This run uses the IHP SG13G2 PDK with a modified .lib file. The gates' delay, capacitance and power values were changed, so the results differ from those of the original IHP SG13G2. The other PDK files (.lef, .gds, wire RC) are unchanged.

## src/rtl/decode_pkg.sv

```systemverilog
// rtl/decode_pkg.sv - opcodes, ALUOp encodings and control bundle for the decode stage
package decode_pkg;

  localparam logic [5:0] OP_RTYPE = 6'b000000;
  localparam logic [5:0] OP_LW    = 6'b100011;
  localparam logic [5:0] OP_SW    = 6'b101011;
  localparam logic [5:0] OP_BEQ   = 6'b000100;
  localparam logic [5:0] OP_ADDI  = 6'b001000;

  localparam logic [1:0] ALUOP_MEM = 2'b00;
  localparam logic [1:0] ALUOP_BR  = 2'b01;
  localparam logic [1:0] ALUOP_R   = 2'b10;

  typedef struct packed {
    logic       reg_dst;
    logic       alu_src;
    logic       mem_to_reg;
    logic       reg_write;
    logic       mem_read;
    logic       mem_write;
    logic       branch;
    logic [1:0] alu_op;
    logic       illegal;
  } ctrl_t;

  // Unrecognised opcodes produce an all-zero bundle with only the illegal flag set.
  function automatic ctrl_t decode_ctrl(input logic [5:0] op);
    ctrl_t c;
    c = '0;
    case (op)
      OP_RTYPE: begin
        c.reg_dst   = 1'b1;
        c.reg_write = 1'b1;
        c.alu_op    = ALUOP_R;
      end
      OP_LW: begin
        c.alu_src    = 1'b1;
        c.mem_to_reg = 1'b1;
        c.reg_write  = 1'b1;
        c.mem_read   = 1'b1;
        c.alu_op     = ALUOP_MEM;
      end
      OP_SW: begin
        c.alu_src   = 1'b1;
        c.mem_write = 1'b1;
        c.alu_op    = ALUOP_MEM;
      end
      OP_BEQ: begin
        c.branch = 1'b1;
        c.alu_op = ALUOP_BR;
      end
      OP_ADDI: begin
        c.alu_src   = 1'b1;
        c.reg_write = 1'b1;
        c.alu_op    = ALUOP_MEM;
      end
      default: c.illegal = 1'b1;
    endcase
    return c;
  endfunction

endpackage

```

## src/rtl/regfile_param.sv

```systemverilog
// rtl/regfile_param.sv - register file with hardwired r0, write-first read ports and a debug port
module regfile_param #(
  parameter int DATA_W = 32,
  parameter int REG_AW = 5
) (
  input  logic              clock,
  input  logic              reset,
  input  logic              we,
  input  logic [REG_AW-1:0] waddr,
  input  logic [DATA_W-1:0] wdata,
  input  logic [REG_AW-1:0] raddr_a,
  output logic [DATA_W-1:0] rdata_a,
  input  logic [REG_AW-1:0] raddr_b,
  output logic [DATA_W-1:0] rdata_b,
  input  logic [REG_AW-1:0] dbg_addr,
  output logic [DATA_W-1:0] dbg_data
);

  localparam int NREG = 2 ** REG_AW;

  logic [DATA_W-1:0] mem [NREG];
  logic              bypass_a;
  logic              bypass_b;

  // Storage; r0 is never written so it always holds zero.
  always_ff @(posedge clock or posedge reset) begin
    if (reset) begin
      for (int i = 0; i < NREG; i++) begin
        mem[i] <= '0;
      end
    end else if (we && (waddr != '0)) begin
      mem[waddr] <= wdata;
    end
  end

  assign bypass_a = we && (raddr_a == waddr) && (raddr_a != '0);
  assign bypass_b = we && (raddr_b == waddr) && (raddr_b != '0);

  assign rdata_a  = (raddr_a == '0) ? '0 : (bypass_a ? wdata : mem[raddr_a]);
  assign rdata_b  = (raddr_b == '0) ? '0 : (bypass_b ? wdata : mem[raddr_b]);

  // The debug port shows committed state only, so it skips the bypass.
  assign dbg_data = (dbg_addr == '0) ? '0 : mem[dbg_addr];

endmodule

```

## src/rtl/decode_stage_hazard.sv

```systemverilog
// rtl/decode_stage_hazard.sv - ID stage with load-use stall, flush and ID/EX register; optional DECODE_STALL_CNT_EN adds stall_count
module decode_stage_hazard
  import decode_pkg::*;
#(
  parameter int DATA_W = 32,
  parameter int PC_W   = 11,
  parameter int REG_AW = 5
) (
  input  logic              clock,
  input  logic              reset,
  input  logic [31:0]       instruction,
  input  logic              in_valid,
  input  logic [PC_W-1:0]   current_pc,
  input  logic [DATA_W-1:0] write_back_data,
  input  logic [REG_AW-1:0] write_back_address,
  input  logic              RegWrite,
  input  logic              flush,
  input  logic [REG_AW-1:0] dbg_addr,
  output logic              stall,
  output logic [DATA_W-1:0] dbg_data,
  output logic              valid_out,
  output logic [DATA_W-1:0] data_a,
  output logic [DATA_W-1:0] data_b,
  output logic [DATA_W-1:0] sign_extended,
  output logic [PC_W-1:0]   jump_dest_addr,
  output logic [REG_AW-1:0] reg_dest_r_type,
  output logic [REG_AW-1:0] reg_dest_l_type,
  output logic              RegDst_out,
  output logic              ALUSrc_out,
  output logic              MemToReg_out,
  output logic              RegWrite_out,
  output logic              MemRead_out,
  output logic              MemWrite_out,
  output logic              Branch_out,
  output logic [1:0]        ALUOp_out,
  output logic              illegal_out
`ifdef DECODE_STALL_CNT_EN
  ,
  output logic [31:0]       stall_count
`endif
);

  logic [REG_AW-1:0] rs;
  logic [REG_AW-1:0] rt;
  logic [REG_AW-1:0] rd;
  logic [15:0]       imm;
  logic [DATA_W-1:0] rf_a;
  logic [DATA_W-1:0] rf_b;
  logic [DATA_W-1:0] sext;
  logic [PC_W-1:0]   target;
  ctrl_t             dec_ctrl;
  ctrl_t             ex_ctrl;
  logic              hz;

  assign rs  = instruction[21 +: REG_AW];
  assign rt  = instruction[16 +: REG_AW];
  assign rd  = instruction[11 +: REG_AW];
  assign imm = instruction[15:0];

  assign dec_ctrl = decode_ctrl(instruction[31:26]);

  assign sext   = {{(DATA_W-16){imm[15]}}, imm};
  assign target = current_pc + {sext[PC_W-3:0], 2'b00};

  regfile_param #(
    .DATA_W (DATA_W),
    .REG_AW (REG_AW)
  ) u_regfile (
    .clock    (clock),
    .reset    (reset),
    .we       (RegWrite),
    .waddr    (write_back_address),
    .wdata    (write_back_data),
    .raddr_a  (rs),
    .rdata_a  (rf_a),
    .raddr_b  (rt),
    .rdata_b  (rf_b),
    .dbg_addr (dbg_addr),
    .dbg_data (dbg_data)
  );

  // A valid load in EX whose destination is a source of the valid instruction in ID.
  assign hz = in_valid && valid_out && ex_ctrl.mem_read && (reg_dest_l_type != '0) &&
              ((reg_dest_l_type == rs) || (reg_dest_l_type == rt));

  // A flush kills the dependent instruction anyway, so no stall is needed.
  assign stall = hz && !flush;

  // ID/EX register: datapath always loads; flush or hazard inserts a bubble.
  always_ff @(posedge clock or posedge reset) begin
    if (reset) begin
      valid_out       <= 1'b0;
      ex_ctrl         <= '0;
      data_a          <= '0;
      data_b          <= '0;
      sign_extended   <= '0;
      jump_dest_addr  <= '0;
      reg_dest_r_type <= '0;
      reg_dest_l_type <= '0;
    end else begin
      data_a          <= rf_a;
      data_b          <= rf_b;
      sign_extended   <= sext;
      jump_dest_addr  <= target;
      reg_dest_r_type <= rd;
      reg_dest_l_type <= rt;
      if (flush || hz) begin
        valid_out <= 1'b0;
        ex_ctrl   <= '0;
      end else begin
        valid_out <= in_valid;
        ex_ctrl   <= in_valid ? dec_ctrl : '0;
      end
    end
  end

  assign RegDst_out   = ex_ctrl.reg_dst;
  assign ALUSrc_out   = ex_ctrl.alu_src;
  assign MemToReg_out = ex_ctrl.mem_to_reg;
  assign RegWrite_out = ex_ctrl.reg_write;
  assign MemRead_out  = ex_ctrl.mem_read;
  assign MemWrite_out = ex_ctrl.mem_write;
  assign Branch_out   = ex_ctrl.branch;
  assign ALUOp_out    = ex_ctrl.alu_op;
  assign illegal_out  = ex_ctrl.illegal;

`ifdef DECODE_STALL_CNT_EN
  // Saturating count of stalled cycles.
  always_ff @(posedge clock or posedge reset) begin
    if (reset) begin
      stall_count <= '0;
    end else if (stall && (stall_count != '1)) begin
      stall_count <= stall_count + 32'd1;
    end
  end
`endif

endmodule

```

## config.mk

```make
export PLATFORM = ihp-sg13g2
export DESIGN_NAME = decode_stage_hazard
export DESIGN_NICKNAME = d
export VERILOG_FILES = /design/src/rtl/decode_pkg.sv /design/src/rtl/regfile_param.sv /design/src/rtl/decode_stage_hazard.sv
export SDC_FILE = /design/constraint.sdc
export NUM_CORES = 2
export LEC_CHECK = 0
export BUFFER_PORTS_ARGS = -buffer_cell sg13g2_buf_2
export CAP_MARGIN = 20
export CORE_MARGIN = 24
export CORE_UTILIZATION = 35
export CTS_BUF_LIST = sg13g2_buf_8
export DETAILED_ROUTE_END_ITERATION = 6
export GPL_TIMING_DRIVEN = 0
export LIB_FILES = /design/modified/sg13g2_stdcell_typ_1p20V_25C.lib
export PLACE_DENSITY_LB_ADDON = 0.25
export SLEW_MARGIN = 20
export SYNTH_ARGS = -nofsm -noshare
export SYNTH_HDL_FRONTEND = slang
export SYNTH_SLANG_ARGS = --single-unit
```

## constraint.sdc

```tcl
create_clock -name clock -period 22.7 [get_ports clock]
set_input_delay 0 -clock clock [delete_from_list [all_inputs] [get_ports clock]]
set_output_delay 0 -clock clock [all_outputs]
set_load 0.02 [all_outputs]
```

## ihp-sg13g2_excerpts/config.mk

```make
# From ihp-sg13g2/config.mk (excerpt)
# The design's config.mk overrides what is set with ?=.
export DONT_USE_CELLS += \
sg13g2_lgcp_1 \
sg13g2_sighold \
sg13g2_slgcp_1 \
sg13g2_dfrbp_2
export MIN_ROUTING_LAYER    ?= Metal2
export MAX_ROUTING_LAYER    ?= Metal5
```

## ihp-sg13g2_excerpts/tech.lef

```lef
# From ihp-sg13g2/lef/sg13g2_tech.lef (excerpt)
LAYER Metal2
  TYPE ROUTING ;
  DIRECTION VERTICAL ;
  PITCH 0.48 ;
  WIDTH 0.20 ;
END Metal2
LAYER Metal3
  TYPE ROUTING ;
  DIRECTION HORIZONTAL ;
  PITCH 0.42 ;
  WIDTH 0.20 ;
END Metal3
LAYER Metal4
  TYPE ROUTING ;
  DIRECTION VERTICAL ;
  PITCH 0.48 ;
  WIDTH 0.20 ;
END Metal4
LAYER Metal5
  TYPE ROUTING ;
  DIRECTION HORIZONTAL ;
  PITCH 0.42 ;
  WIDTH 0.20 ;
END Metal5
# From ihp-sg13g2/lef/sg13g2_stdcell.lef (excerpt)
SITE CoreSite
  CLASS CORE ;
  SIZE 0.48 BY 3.78 ;
END CoreSite
```

## ihp-sg13g2_excerpts/setRC.tcl

```tcl
# From ihp-sg13g2/setRC.tcl (excerpt)
# kohm/um and pF/um, for estimates until the routed wires are extracted.
set_layer_rc -layer Metal2 -resistance 2.53519E-03 -capacitance 1.69121E-04
set_layer_rc -layer Metal3 -resistance 1.54329E-03 -capacitance 1.82832E-04
set_layer_rc -layer Metal4 -resistance 6.31424E-04 -capacitance 1.66454E-04
set_layer_rc -layer Metal5 -resistance 6.84051E-04 -capacitance 8.57431E-05
set_wire_rc -signal -resistance 2.07259E-03 -capacitance 1.73072E-04
set_wire_rc -clock -resistance 2.48603E-03 -capacitance 1.44812E-04
```

## ihp-sg13g2_excerpts/modified/cells.lib

```liberty
/* modified .lib (not the original values) */
/* Excerpt of the modified library that the flow read. It holds, for a selection of cell families,
   the type with the most total area after synthesis. Some cells of the worst setup path after
   synthesis are included. Some of that path's arcs have their delay table, with only the index
   points near the path's slews and loads. Of an arc's conditions, only those that set its delay on
   the path are kept. Further tables are examples, with their first few index points only. Other
   cells, attributes and tables are omitted. */
/* /design/modified/sg13g2_stdcell_typ_1p20V_25C.lib (modified) */
library (sg13g2_stdcell_typ_1p20V_25C) {
  delay_model : table_lookup;
  capacitive_load_unit (1,pf);
  leakage_power_unit : "1pW";
  time_unit : "1ns";
  voltage_unit : "1V";
  nom_voltage : 1.2;
  power_lut_template (POWER_7x7ds1) {
    variable_1 : input_transition_time;
    variable_2 : total_output_net_capacitance;
  }
  lu_table_template (TIMING_DELAY_7x7ds1) {
    variable_1 : input_net_transition;
    variable_2 : total_output_net_capacitance;
  }
  power_lut_template (passive_POWER_7x1ds1) {
    variable_1 : input_transition_time;
  }
  cell (sg13g2_a22oi_1) {
    area : 10.8486;
    cell_leakage_power : 118.035;
    pin (Y) {
      direction : "output";
      function : "!((A1*A2)+(B1*B2))";
      max_capacitance : 0.3;
      timing () {
        related_pin : "A1";
        timing_sense : negative_unate;
        timing_type : combinational;
        when : "(A2 * B1)";
        cell_fall (TIMING_DELAY_7x7ds1) {
          index_1 ("0.0186, 0.0966, 0.174");
          index_2 ("0.001, 0.0234");
          values ( \
            "0.0347013, 0.108943", \
            "0.0593472, 0.141733", \
            "0.075244, 0.170913" \
          );
        }
      }
    }
    pin (A1) {
      direction : "input";
      capacitance : 0.00297947;
      rise_capacitance : 0.00295735;
      fall_capacitance : 0.00300158;
    }
    pin (A2) {
      direction : "input";
      capacitance : 0.00297186;
      rise_capacitance : 0.00302118;
      fall_capacitance : 0.00292256;
    }
    pin (B1) {
      direction : "input";
      capacitance : 0.00291636;
      rise_capacitance : 0.00304805;
      fall_capacitance : 0.00278467;
    }
    pin (B2) {
      direction : "input";
      capacitance : 0.00289477;
      rise_capacitance : 0.00295564;
      fall_capacitance : 0.00283392;
    }
  }
  cell (sg13g2_and2_1) {
    area : 9.072;
    cell_leakage_power : 77.0616;
    pin (X) {
      direction : "output";
      function : "(A*B)";
      max_capacitance : 0.3;
      timing () {
        related_pin : "A";
        timing_sense : positive_unate;
        timing_type : combinational;
        cell_rise (TIMING_DELAY_7x7ds1) {
          index_1 ("0.0186, 0.0966");
          index_2 ("0.001, 0.0234, 0.039");
          values ( \
            "0.0404415, 0.0824, 0.109059", \
            "0.0600772, 0.102629, 0.129242" \
          );
        }
      }
    }
    pin (A) {
      direction : "input";
      capacitance : 0.00292394;
      rise_capacitance : 0.00292603;
      fall_capacitance : 0.00292185;
    }
    pin (B) {
      direction : "input";
      capacitance : 0.00291654;
      rise_capacitance : 0.00297792;
      fall_capacitance : 0.00285515;
    }
  }
  cell (sg13g2_buf_2) {
    area : 9.072;
    cell_leakage_power : 116.189;
    pin (X) {
      direction : "output";
      function : "A";
      max_capacitance : 0.6;
      internal_power () {
        related_pin : "A";
        rise_power (POWER_7x7ds1) {
          index_1 ("0.0186, 0.0966, 0.174");
          index_2 ("0.001, 0.0468, 0.078");
          values ( \
            "0.00961641, 0.0105923, 0.0106081", \
            "0.00935432, 0.0100826, 0.0103232", \
            "0.00942906, 0.00982504, 0.00992584" \
          );
        }
      }
    }
    pin (A) {
      direction : "input";
      capacitance : 0.00324788;
      rise_capacitance : 0.00330212;
      fall_capacitance : 0.00319364;
    }
  }
  cell (sg13g2_buf_4) {
    area : 14.5152;
    pin (X) {
      direction : "output";
      function : "A";
      max_capacitance : 1.2;
      timing () {
        related_pin : "A";
        timing_sense : positive_unate;
        timing_type : combinational;
        cell_rise (TIMING_DELAY_7x7ds1) {
          index_1 ("0.0186, 0.0966");
          index_2 ("0.001, 0.0936");
          values ( \
            "0.0503125, 0.103995", \
            "0.079919, 0.134441" \
          );
        }
      }
    }
    pin (A) {
      direction : "input";
      capacitance : 0.00459067;
      rise_capacitance : 0.00478541;
      fall_capacitance : 0.00439594;
    }
  }
  cell (sg13g2_dfrbpq_1) {
    area : 48.9888;
    cell_leakage_power : 515.621;
    pin (Q) {
      direction : "output";
      function : "IQ";
      max_capacitance : 0.3;
      timing () {
        related_pin : "CLK";
        timing_sense : non_unate;
        timing_type : rising_edge;
        cell_fall (TIMING_DELAY_7x7ds1) {
          index_1 ("0.0186, 0.0966, 0.174");
          index_2 ("0.0234, 0.039");
          values ( \
            "0.154747, 0.180361", \
            "0.182671, 0.208386", \
            "0.201359, 0.227046" \
          );
        }
      }
    }
    pin (CLK) {
      direction : "input";
      capacitance : 0.0034898;
      rise_capacitance : 0.00374138;
      fall_capacitance : 0.00319628;
      internal_power () {
        rise_power (passive_POWER_7x1ds1) {
          index_1 ("0.0186, 0.0966");
          values ( \
            "0.0109363, 0.0105539" \
          );
        }
      }
    }
    pin (D) {
      direction : "input";
      capacitance : 0.00178872;
      rise_capacitance : 0.00177601;
      fall_capacitance : 0.00180145;
    }
    pin (RESET_B) {
      direction : "input";
      capacitance : 0.00640919;
      rise_capacitance : 0.0064217;
      fall_capacitance : 0.00639876;
    }
    ff (IQ,IQN) {
      clear : "RESET_B'";
      clocked_on : "CLK";
      next_state : "D";
    }
  }
  cell (sg13g2_inv_1) {
    area : 5.4432;
    cell_leakage_power : 73.7137;
    pin (Y) {
      direction : "output";
      function : "!(A)";
      max_capacitance : 0.3;
      timing () {
        related_pin : "A";
        timing_sense : negative_unate;
        timing_type : combinational;
        cell_rise (TIMING_DELAY_7x7ds1) {
          index_1 ("0.0186, 0.0966, 0.174");
          index_2 ("0.001, 0.0234");
          values ( \
            "0.0180969, 0.0747093", \
            "0.0350534, 0.112094", \
            "0.0435242, 0.141706" \
          );
        }
      }
    }
    pin (A) {
      direction : "input";
      capacitance : 0.00358431;
      rise_capacitance : 0.003649;
      fall_capacitance : 0.00351964;
    }
  }
  cell (sg13g2_mux4_1) {
    area : 38.1024;
    cell_leakage_power : 306.884;
    pin (X) {
      direction : "output";
      function : "(A0*(!S0*!S1))+(A1*(S0*!S1))+(A2*(!S0*S1))+(A3*(S0*S1))";
      max_capacitance : 0.3;
      timing () {
        related_pin : "A0";
        timing_sense : positive_unate;
        timing_type : combinational;
        cell_rise (TIMING_DELAY_7x7ds1) {
          index_1 ("0.0186, 0.0966, 0.174");
          index_2 ("0.001, 0.0234");
          values ( \
            "0.0824958, 0.130305", \
            "0.102268, 0.150158", \
            "0.118802, 0.167261" \
          );
        }
      }
      internal_power () {
        related_pin : "S1";
        rise_power (POWER_7x7ds1) {
          index_1 ("0.0186, 0.0966");
          index_2 ("0.001, 0.0234");
          values ( \
            "0.0107829, 0.0112167", \
            "0.0112083, 0.0117338" \
          );
        }
      }
    }
    pin (A0) {
      direction : "input";
      capacitance : 0.00275458;
      rise_capacitance : 0.00279762;
      fall_capacitance : 0.00271153;
    }
    pin (A1) {
      direction : "input";
      capacitance : 0.00273214;
      rise_capacitance : 0.00277254;
      fall_capacitance : 0.00269175;
    }
    pin (A2) {
      direction : "input";
      capacitance : 0.00275324;
      rise_capacitance : 0.00279457;
      fall_capacitance : 0.00271191;
    }
    pin (A3) {
      direction : "input";
      capacitance : 0.00281438;
      rise_capacitance : 0.00285456;
      fall_capacitance : 0.0027742;
    }
    pin (S0) {
      direction : "input";
      capacitance : 0.00816629;
      rise_capacitance : 0.00973235;
      fall_capacitance : 0.00660023;
    }
    pin (S1) {
      direction : "input";
      capacitance : 0.00496787;
      rise_capacitance : 0.00502257;
      fall_capacitance : 0.00491317;
    }
  }
  cell (sg13g2_nand2_1) {
    area : 7.2576;
    cell_leakage_power : 74.746;
    pin (Y) {
      direction : "output";
      function : "!(A*B)";
      max_capacitance : 0.3;
    }
    pin (A) {
      direction : "input";
      capacitance : 0.00323224;
      rise_capacitance : 0.00327896;
      fall_capacitance : 0.00318553;
    }
    pin (B) {
      direction : "input";
      capacitance : 0.00333549;
      rise_capacitance : 0.00346755;
      fall_capacitance : 0.00320342;
    }
  }
  cell (sg13g2_nand2b_1) {
    area : 9.072;
    pin (Y) {
      direction : "output";
      function : "!(!A_N*B)";
      max_capacitance : 0.3;
      timing () {
        related_pin : "A_N";
        timing_sense : positive_unate;
        timing_type : combinational;
        cell_rise (TIMING_DELAY_7x7ds1) {
          index_1 ("0.0966, 0.174");
          index_2 ("0.001, 0.0234");
          values ( \
            "0.0854411, 0.151485", \
            "0.106475, 0.173123" \
          );
        }
      }
    }
    pin (A_N) {
      direction : "input";
      capacitance : 0.00251124;
      rise_capacitance : 0.00254475;
      fall_capacitance : 0.00247773;
    }
    pin (B) {
      direction : "input";
      capacitance : 0.00338841;
      rise_capacitance : 0.00352096;
      fall_capacitance : 0.00325588;
    }
  }
  cell (sg13g2_nor2b_1) {
    area : 9.072;
    cell_leakage_power : 101.601;
    pin (Y) {
      direction : "output";
      function : "!(A+!B_N)";
      max_capacitance : 0.3;
    }
    pin (A) {
      direction : "input";
      capacitance : 0.0026019;
      rise_capacitance : 0.00266767;
      fall_capacitance : 0.00253613;
    }
    pin (B_N) {
      direction : "input";
      capacitance : 0.00201668;
      rise_capacitance : 0.00204356;
      fall_capacitance : 0.00198981;
    }
  }
  cell (sg13g2_nor3_2) {
    area : 16.3296;
    pin (Y) {
      direction : "output";
      function : "!(A+B+C)";
      max_capacitance : 0.6;
      timing () {
        related_pin : "A";
        timing_sense : negative_unate;
        timing_type : combinational;
        cell_rise (TIMING_DELAY_7x7ds1) {
          index_1 ("0.0186, 0.0966");
          index_2 ("0.001, 0.0468");
          values ( \
            "0.0677258, 0.266278", \
            "0.0920437, 0.292815" \
          );
        }
      }
    }
    pin (A) {
      direction : "input";
      capacitance : 0.00512612;
      rise_capacitance : 0.00506758;
      fall_capacitance : 0.00518467;
    }
    pin (B) {
      direction : "input";
      capacitance : 0.0051191;
      rise_capacitance : 0.00511763;
      fall_capacitance : 0.00512056;
    }
    pin (C) {
      direction : "input";
      capacitance : 0.00495895;
      rise_capacitance : 0.0051114;
      fall_capacitance : 0.00480648;
    }
  }
  cell (sg13g2_o21ai_1) {
    area : 9.072;
    cell_leakage_power : 135.505;
    pin (Y) {
      direction : "output";
      function : "!((A1+A2)*B1)";
      max_capacitance : 0.3;
      timing () {
        related_pin : "A1";
        timing_sense : negative_unate;
        timing_type : combinational;
        cell_rise (TIMING_DELAY_7x7ds1) {
          index_1 ("0.0186, 0.0966");
          index_2 ("0.001, 0.0234");
          values ( \
            "0.0608258, 0.203501", \
            "0.086767, 0.232989" \
          );
        }
      }
    }
    pin (A1) {
      direction : "input";
      capacitance : 0.00404586;
      rise_capacitance : 0.00415702;
      fall_capacitance : 0.0039347;
    }
    pin (A2) {
      direction : "input";
      capacitance : 0.00400872;
      rise_capacitance : 0.00423305;
      fall_capacitance : 0.00378439;
    }
    pin (B1) {
      direction : "input";
      capacitance : 0.00385156;
      rise_capacitance : 0.00395954;
      fall_capacitance : 0.00374357;
    }
  }
  cell (sg13g2_or3_1) {
    area : 12.7008;
    cell_leakage_power : 142.65;
    pin (X) {
      direction : "output";
      function : "(A+B+C)";
      max_capacitance : 0.3;
      timing () {
        related_pin : "A";
        timing_sense : positive_unate;
        timing_type : combinational;
        cell_rise (TIMING_DELAY_7x7ds1) {
          index_1 ("0.0186, 0.0966");
          index_2 ("0.001, 0.0234");
          values ( \
            "0.0348605, 0.0713864", \
            "0.0569387, 0.0936776" \
          );
        }
      }
    }
    pin (A) {
      direction : "input";
      capacitance : 0.00249046;
      rise_capacitance : 0.00250062;
      fall_capacitance : 0.00248031;
    }
    pin (B) {
      direction : "input";
      capacitance : 0.00242652;
      rise_capacitance : 0.0024618;
      fall_capacitance : 0.00239124;
    }
    pin (C) {
      direction : "input";
      capacitance : 0.00230696;
      rise_capacitance : 0.00239941;
      fall_capacitance : 0.00221451;
    }
  }
  cell (sg13g2_xor2_1) {
    area : 14.5152;
    cell_leakage_power : 99.8012;
    pin (X) {
      direction : "output";
      function : "(A^B)";
      max_capacitance : 0.3;
      timing () {
        related_pin : "B";
        timing_sense : positive_unate;
        timing_type : combinational;
        when : "!A";
        cell_fall (TIMING_DELAY_7x7ds1) {
          index_1 ("0.0186, 0.0966, 0.174");
          index_2 ("0.001, 0.0234");
          values ( \
            "0.0728681, 0.127688", \
            "0.10096, 0.157081", \
            "0.12009, 0.177622" \
          );
        }
      }
    }
    pin (A) {
      direction : "input";
      capacitance : 0.00769866;
      rise_capacitance : 0.00779029;
      fall_capacitance : 0.00760702;
    }
    pin (B) {
      direction : "input";
      capacitance : 0.00688172;
      rise_capacitance : 0.00699047;
      fall_capacitance : 0.00677296;
    }
  }
}
```

The following results are with the modified .lib, not the original.
Word level (Yosys, flattened, before mapping)
Index checks and enable logic that the tools add are counted.
{"block": "totals", "ff_bits": 1136, "inputBits": 90, "output_inout_bits": 161, "wordCells": 119}
{"block": "op_classes", "addsub": 1, "n_lt_le_gt_ge": 5, "eq_ne": 8, "n_mux": 28, "bitwise_logic": 4, "n_reduce_logical": 25}
{"operator": "1024-bit bitwise mux", "count": 1}
{"operator": "32-bit binary-select mux with 5-bit select", "count": 3}
{"operator": "32-bit two-way mux", "count": 12}
{"operator": "32-bit demux with 5-bit select", "count": 1}
{"operator": "6-bit >= comparator (second input constant)", "count": 4}
{"operator": "5-bit inverter with 6-bit output", "count": 4}
{"operator": "5-bit equality test", "count": 4}
{"operator": "10-bit two-way mux", "count": 2}
{"operator": "5-bit nonzero test", "count": 4}
{"operator": "5-bit zero test", "count": 3}
{"operator": "6-bit equality test (second input constant)", "count": 2}
{"operator": "11-bit adder", "count": 1}
{"operator": "1-bit logical AND", "count": 11}
{"operator": "1-bit two-way mux", "count": 8}
{"operator": "6-bit by 3-bit equality test with 1-bit output (second input constant)", "count": 1}
{"operator": "6-bit by 4-bit equality test with 1-bit output (second input constant)", "count": 1}
{"operator": "6-bit zero test", "count": 1}
{"operator": "6-bit by 1-bit less-than comparator with 1-bit output (second input constant)", "count": 1}
{"operator": "3-bit OR reduction", "count": 2}
{"operator": "5-bit OR reduction", "count": 1}
{"operator": "2-bit case mux with 2 select lines", "count": 1}
{"operator": "1-bit logical OR", "count": 2}
{"operator": "1-bit zero test", "count": 1}

Longest topological paths before layout
{"block": "depth", "word_depth": 6, "ltp_mapped": 10, "mapped_depth_nobuf": 6}

Cells and area by module
A second synthesis with hierarchy kept.
{"block": "unflattened", "hier_cells": 4770, "hier_area_um2": 121489.6}
{"module": "regfile_param", "n_inst": 1, "cells_each": 4543, "area_per_inst_um2": 115141.1, "seq_area_each_um2": 48596.9}
{"module": "decode_stage_hazard", "n_inst": 1, "cells_each": 227, "area_per_inst_um2": 6348.5, "seq_area_each_um2": 5094.8}

Least setup slack after synthesis
OpenSTA, ideal clock, no wires.
{"block": "synth_path", "path_type": "flip-flop to flip-flop", "from": "register reg_dest_l_type[4]", "to": "register ex_ctrl (netlist bit MemWrite_out)", "setup_ps": 88, "arrival_time_ps": 789, "required_ps": 22612, "path_slack_ps": 21823, "path_stages_with_launch": 8, "path_buffers": 1, "synth_period_minus_slack_ps": 877, "path_cell_list": "dfrbpq_1 > xor2_1 > nor3_2 > a22oi_1 > o21ai_1 > nand2b_1 > buf_4 > nor3_2"}
{"block": "synth_via", "elab_chain_len": 5, "word_cells_on_any_way": 8, "classes_between": "2 x eq/ne; 1 x mux; 5 x reduce/logical"}
{"item": "start: declaration", "line": "decode_stage_hazard.sv:27", "text": "output logic [REG_AW-1:0] reg_dest_l_type,"}
{"item": "start signal: assignment", "line": "decode_stage_hazard.sv:106", "text": "reg_dest_l_type <= rt;"}
{"item": "5-bit equality test / 5-bit nonzero test (equally long branches)", "line": "decode_stage_hazard.sv:84, decode_stage_hazard.sv:83"}
{"item": "1-bit logical OR / 1-bit logical AND (equally long branches)", "line": "decode_stage_hazard.sv:84, decode_stage_hazard.sv:83"}
{"item": "1-bit logical AND (*)", "line": "decode_stage_hazard.sv:83", "text": "assign hz = in_valid && valid_out && ex_ctrl.mem_read && (reg_dest_l_type != '0) &&"}
{"item": "1-bit logical OR (*)", "line": "decode_stage_hazard.sv:107", "text": "if (flush || hz) begin"}
{"item": "10-bit two-way mux (*)", "line": "decode_stage_hazard.sv:107"}
{"item": "end signal: assignment", "line": "decode_stage_hazard.sv:112", "text": "ex_ctrl <= in_valid ? dec_ctrl : '0;"}
{"item": "end: declaration", "line": "decode_stage_hazard.sv:52", "text": "ctrl_t ex_ctrl;"}
Every way passes the cells marked *; elsewhere a longest branch is shown, timed or not.
A chain may end at the register's enable or synchronous reset.

Worst setup path in the final report
{"block": "layout_path", "from": "input dbg_addr[1]", "to": "output dbg_data[2]"}
{"block": "layout_via", "elab_chain_len": 5, "word_cells_on_any_way": 6, "classes_between": "4 x mux; 1 x bitwise; 1 x reduce/logical"}
{"item": "start: declaration", "line": "decode_stage_hazard.sv:18", "text": "input logic [REG_AW-1:0] dbg_addr,"}
{"item": "5-bit inverter with 6-bit output (not written as such)", "line": "regfile_param.sv:43", "text": "assign dbg_data = (dbg_addr == '0) ? '0 : mem[dbg_addr];"}
{"item": "32-bit binary-select mux with 5-bit select", "line": "regfile_param.sv:43"}
{"item": "32-bit two-way mux (not written as such) (2 in a row)", "line": "regfile_param.sv:43"}
{"item": "32-bit two-way mux (*)", "line": "regfile_param.sv:43"}
{"item": "end: declaration", "line": "decode_stage_hazard.sv:20", "text": "output logic [DATA_W-1:0] dbg_data,"}
Every way passes the cells marked *; elsewhere a longest branch is shown, timed or not. The select of a mux whose other input is x is not followed.

The excerpt's cells in the synthesized netlist
{"lib_cell": "dfrbpq_1", "count": 1096, "area_um2": 53691.7}
{"lib_cell": "mux4_1", "count": 806, "area_um2": 30710.5}
{"lib_cell": "buf_2", "count": 227, "area_um2": 2059.3}
{"lib_cell": "buf_4", "count": 111, "area_um2": 1611.2}
{"lib_cell": "o21ai_1", "count": 124, "area_um2": 1124.9}
{"lib_cell": "nand2_1", "count": 117, "area_um2": 849.1}
{"lib_cell": "a22oi_1", "count": 78, "area_um2": 846.2}
{"lib_cell": "nand2b_1", "count": 82, "area_um2": 743.9}
{"lib_cell": "inv_1", "count": 83, "area_um2": 451.8}
{"lib_cell": "nor2b_1", "count": 34, "area_um2": 308.4}
{"lib_cell": "xor2_1", "count": 18, "area_um2": 261.3}
{"lib_cell": "nor3_2", "count": 7, "area_um2": 114.3}
{"lib_cell": "or3_1", "count": 5, "area_um2": 63.5}
{"lib_cell": "and2_1", "count": 4, "area_um2": 36.3}
{"lib_cell": "other types (21)", "count": 1685, "area_um2": 26145.5}
{"lib_cell": "total", "count": 4477, "area_um2": 119018.1}

Worst setup path after synthesis, arc by arc
OpenSTA, ideal clock, no wires.
{"block": "synth_path_start", "path_type": "flip-flop to flip-flop", "launch_clock_arrival_ns": 0.0000}
{"lib_cell": "dfrbpq_1", "arc": "CLK to Q", "edges": "rise to fall", "input_slew_ns": 0.0000, "fanout": 4, "load_pF": 0.0387, "arc_delay_ns": 0.1732, "out_arrival_ns": 0.1732}
{"lib_cell": "xor2_1", "arc": "B to X", "edges": "fall to fall", "input_slew_ns": 0.0920, "fanout": 1, "load_pF": 0.0052, "arc_delay_ns": 0.1098, "out_arrival_ns": 0.2830}
{"lib_cell": "nor3_2", "arc": "A to Y", "edges": "fall to rise", "input_slew_ns": 0.0613, "fanout": 1, "load_pF": 0.0030, "arc_delay_ns": 0.0896, "out_arrival_ns": 0.3726}
{"lib_cell": "a22oi_1", "arc": "A1 to Y", "edges": "rise to fall", "input_slew_ns": 0.0600, "fanout": 2, "load_pF": 0.0066, "arc_delay_ns": 0.0676, "out_arrival_ns": 0.4402}
{"lib_cell": "o21ai_1", "arc": "A1 to Y", "edges": "fall to rise", "input_slew_ns": 0.0548, "fanout": 4, "load_pF": 0.0115, "arc_delay_ns": 0.1407, "out_arrival_ns": 0.5809}
{"lib_cell": "nand2b_1", "arc": "A_N to Y", "edges": "rise to rise", "input_slew_ns": 0.1401, "fanout": 1, "load_pF": 0.0048, "arc_delay_ns": 0.1085, "out_arrival_ns": 0.6894}
{"lib_cell": "buf_4", "arc": "A to X", "edges": "rise to rise", "input_slew_ns": 0.0363, "fanout": 5, "load_pF": 0.0234, "arc_delay_ns": 0.0701, "out_arrival_ns": 0.7595}
{"lib_cell": "nor3_2", "arc": "B to Y", "edges": "rise to fall", "input_slew_ns": 0.0292, "fanout": 1, "load_pF": 0.0018, "arc_delay_ns": 0.0297, "out_arrival_ns": 0.7892}
{"block": "synth_path_end", "arrival_time_ns": 0.7892, "required_ns": 22.6118, "path_slack_ns": 21.8226}

The following results are with the modified .lib, not the original.
==> results_dict.tcl <==
set metrics [dict create \
    vias 52116 \
    min-delay-path-class "in2reg" \
    tap_cells 0 \
    final_hold_viol_count 0 \
    grt_usage_pct 15.2 \
    grt_max_degree 17 \
    relSlewSlack_pct 70.6 \
    final_area_um2 132000 \
    path_common_cell "buf_1" \
    dieArea_um2 398000 \
    drv_fanout 3 \
    ios 251 \
    clkLatencyLatePin_ns 0.37 \
    slowest_delay_ns 0.41 \
    multiInputGateArea_um2 59100 \
    fin_worst_skew_ns 0.0183 \
    ir_drop_uv 944 \
    grt-ovfl-total 0 \
    dp_hpwl_um 398000 \
    ys_ff_latch 1096 \
    finalSetupViolCount 0 \
    yosys_warnings 1 \
    wl_per_cell_um 86.1 \
    violations "max-fanout violations" \
    fmax_mhz 329 \
    fillerInstances 19608 \
    synth.mux.area_fraction_pct 43.9 \
    slew_viol_final 0 \
    clockBufferDepth 4 \
    crit_required_ns 22.70 \
    antenna_left 0 \
    vias_per_cell 9.22 \
    die-height_um 631 \
    cp_slowest_cell "buf_1" \
    drt_iter0_drc 6325 \
    synth_comb_area_leader "multiplexers" \
    root_buffer "buf_8" \
    power_per_cell_area_nw_per_um2 45.6 \
    antenna_found_initial 27 \
    worstMarginPinSlew_ns 0.736 \
    place_area_um2 126000 \
    die_w_um 631 \
    finalCriticalPeriod_ns 3.04 \
    cts_tree "built" \
    syn-num-nets 4567 \
    cts_resized 0 \
    start_util_pct 35.3 \
    yosysSeqAreaShare_pct 45.1 \
    synthSimpleGateAreaFrac_pct 2.71 \
    synth_area_um2 119000 \
    cp_top_family "buffers and inverters" \
    clkTransAtPathRegs_ns 0.03 \
    numPortBuffers 198 \
    critPathLaunchType "primary input" \
    drc 0 \
    syn2layout_area_growth_pct 11.1 \
    synth_compound_area_share_pct 2.60 \
    firstDrtPassIters 5 \
    nets 5725 \
    drive_gt1_share_pct 13.5 \
    core_um2 337000 \
    max-cap-violations 0 \
    arrival_ns 3.04 \
    cts_sinks 1096 \
    cts_buffers 186 \
    rsz0062_at_grt "no" \
    routed_wl_um 487000 \
    finalCritPeriodShare_pct 13.4 \
    crit_path_end_kind "primary output" \
    cp_max_fo 8 \
    grt_pass1_wl_um 611000 \
    dp_cells 5328 \
    synth_xor_xnor_area_share_pct 0.402 \
    syn_area_per_cell_um2 26.6 \
    synth.distinct_cells 35 \
    path_class "in2out" \
    timing.critical_path.buf_inv 11 \
    routabilityCongestion 0.591 \
    p_leak_nw 10000 \
    status "complete, but fails checks" \
    layout.area.seq_um2 53700 \
    row_count 153 \
    synthCells 4477 \
    layoutNonFillerInstCount 5655 \
    crit_chain "buf_2, buf_1, buf_4, buf_1, buf_4, buf_1, buf_4, buf_1, buf_4, buf_1, o21ai_1, a21oi_1, buf_2" \
    grt_pass1_vias 49923 \
    htree_levels 5 \
]
-- path summary, 6_finish.rpt --
path                                  startpoint            endpoint  slack (ns)  cells after the start
min in group asynchronous                  reset  u_regfile.mem[991]        0.57                      5
max                                  dbg_addr[1]         dbg_data[2]       19.66                     13
min reg2reg                   u_regfile.mem[206]  u_regfile.mem[206]        0.23                      1
max reg2reg                   reg_dest_l_type[0]        MemWrite_out       21.17                      9
min                        write_back_address[4]  u_regfile.mem[477]         0.1                      6
max in group asynchronous                  reset   u_regfile.mem[25]       21.35                      9
-- repair_timing --
action | CTS | global route
hold buffers | 116 | 3
setup buffers | 0 | 0
endpoints found under the hold margin | 611 | 3
endpoints found under the setup margin | 0 | 0
-- cells in the final DEF (no fill, tap or decap), types with 4 or more instances in the layout --
| cell type | instances |
|---|---|
| buf_8 | 210 |
| or3_1 | 5 |
| o21ai_1 | 124 |
| nor4_1 | 7 |
| mux4_1 | 806 |
| inv_1 | 83 |
| buf_4 | 111 |
| a221oi_1 | 33 |
| nand2b_1 | 82 |
| a22oi_1 | 78 |
| buf_2 | 425 |
| mux2_1 | 1188 |
| nor2b_1 | 34 |
| nor2_1 | 41 |
| buf_1 | 894 |
| dlygate4sd3_1 | 119 |
| antennanp | 13 |
| nand3_1 | 29 |
| a21oi_1 | 67 |
| xnor2_1 | 15 |
| nand2_1 | 117 |
| nor3_1 | 29 |
| dfrbpq_1 | 1096 |
| nor3_2 | 7 |
| xor2_1 | 18 |
| and2_1 | 4 |
-- registers in the layout, summed over array words and instances, names as in the netlist --
signal / flops
ALUSrc_out: 1
sign_extended: 11
ALUOp_out: 1
MemRead_out: 1
RegWrite_out: 1
u_regfile.mem: 992
reg_dest_r_type: 5
jump_dest_addr: 11
Branch_out: 1
MemWrite_out: 1
illegal_out: 1
valid_out: 1
data_a: 32
reg_dest_l_type: 5
data_b: 32
-- metrics by stage --
stage / hold WS, ns / power [W] / TNS (ns) / util, % / setup slack, ns
detailed placement: 0.0654 / 0.00468 / 0 / 37.3 / 19.68
CTS: 0.000389 / 0.00594 / 0 / 39.2 / 19.66
finish: 0.0952 / 0.00603 / 0 / 39.2 / 19.66
floorplan: 0.0239 / 0.00442 / 0 / - / 3.05
global placement: 0.0651 / 0.00493 / -4249.86 / 35.8 / -5.32
global route: 0.00226 / 0.00613 / 0 / 39.2 / 19.67
-- cells in the mapped netlist --
| cell type | count | area share (%) |
|---|---|---|
| buf_16 | 1 | 0.038 |
| nand4_1 | 3 | 0.027 |
| or2_1 | 2 | 0.015 |
| a21oi_2 | 1 | 0.012 |
| nor3_2 | 7 | 0.096 |
| buf_4 | 111 | 1.4 |
| mux4_1 | 806 | 26 |
| xor2_1 | 18 | 0.22 |
| mux2_1 | 1188 | 18 |
| nand2_1 | 117 | 0.71 |
| a21o_1 | 2 | 0.021 |
| or4_1 | 1 | 0.012 |
| dfrbpq_1 | 1096 | 45 |
| or3_1 | 5 | 0.053 |
| nand2_2 | 1 | 0.0091 |
| nand3_1 | 29 | 0.22 |
| o21ai_1 | 124 | 0.95 |
| nor2b_1 | 34 | 0.26 |
| nor2b_2 | 2 | 0.021 |
| inv_1 | 83 | 0.38 |
| nor4_1 | 7 | 0.064 |
| buf_2 | 227 | 1.7 |
| buf_1 | 242 | 1.5 |
| xnor2_1 | 15 | 0.18 |
| a22oi_1 | 78 | 0.71 |
| a21oi_1 | 67 | 0.51 |
| nand2b_1 | 82 | 0.63 |
| and2_1 | 4 | 0.030 |
| nor3_1 | 29 | 0.22 |
| and4_1 | 1 | 0.012 |
| a221oi_1 | 33 | 0.40 |
| nor2_1 | 41 | 0.25 |
| nor4_2 | 3 | 0.055 |
| buf_8 | 14 | 0.28 |
| nor2_2 | 3 | 0.027 |
-- logic make-up (layout without fill, tap and decap cells) --
family,after synthesis,count (layout)
flip-flops,1096,1096
AND/OR/NAND/NOR,371,371
AO/OA/AOI/OAI,305,305
XOR/XNOR,33,33
buffers and inverters,678,1843
other,0,13
multiplexers,1994,1994
-- worst min-delay path: cells and delay by family --
kind | cells | cell delay [ns]
AND/OR/NAND/NOR | 3 | 0.14
buffers and inverters | 2 | 0.19
multiplexers | 1 | 0.09
-- final cells by class --
class / count / share of cell area [%]
plain buffers: 595 / 4.39
repair buffers: 970 / 6.43
clock buffers: 195 / 3.48
flip-flops and latches: 1096 / 40.6
diodes: 13 / 0.0535
multi-input cells: 2703 / 44.7
inverters: 83 / 0.342
-- per-layer routing --
layer	vias up	routed length [µm]	global-route usage, %
Metal1	21395	-	-
Metal2	26563	197000	32.1
Metal3	3792	215000	24.4
Metal4	366	65900	4.71
Metal5	-	8810	0.753
-- report_power, final --
group	total, W	internal, W	switching, W
clock network	0.00129	0.000632	0.000647
registers	0.00330	0.00306	0.000240
logic	0.00144	0.000844	0.000595
No activity file was read; power rests on OpenSTA's default activity.
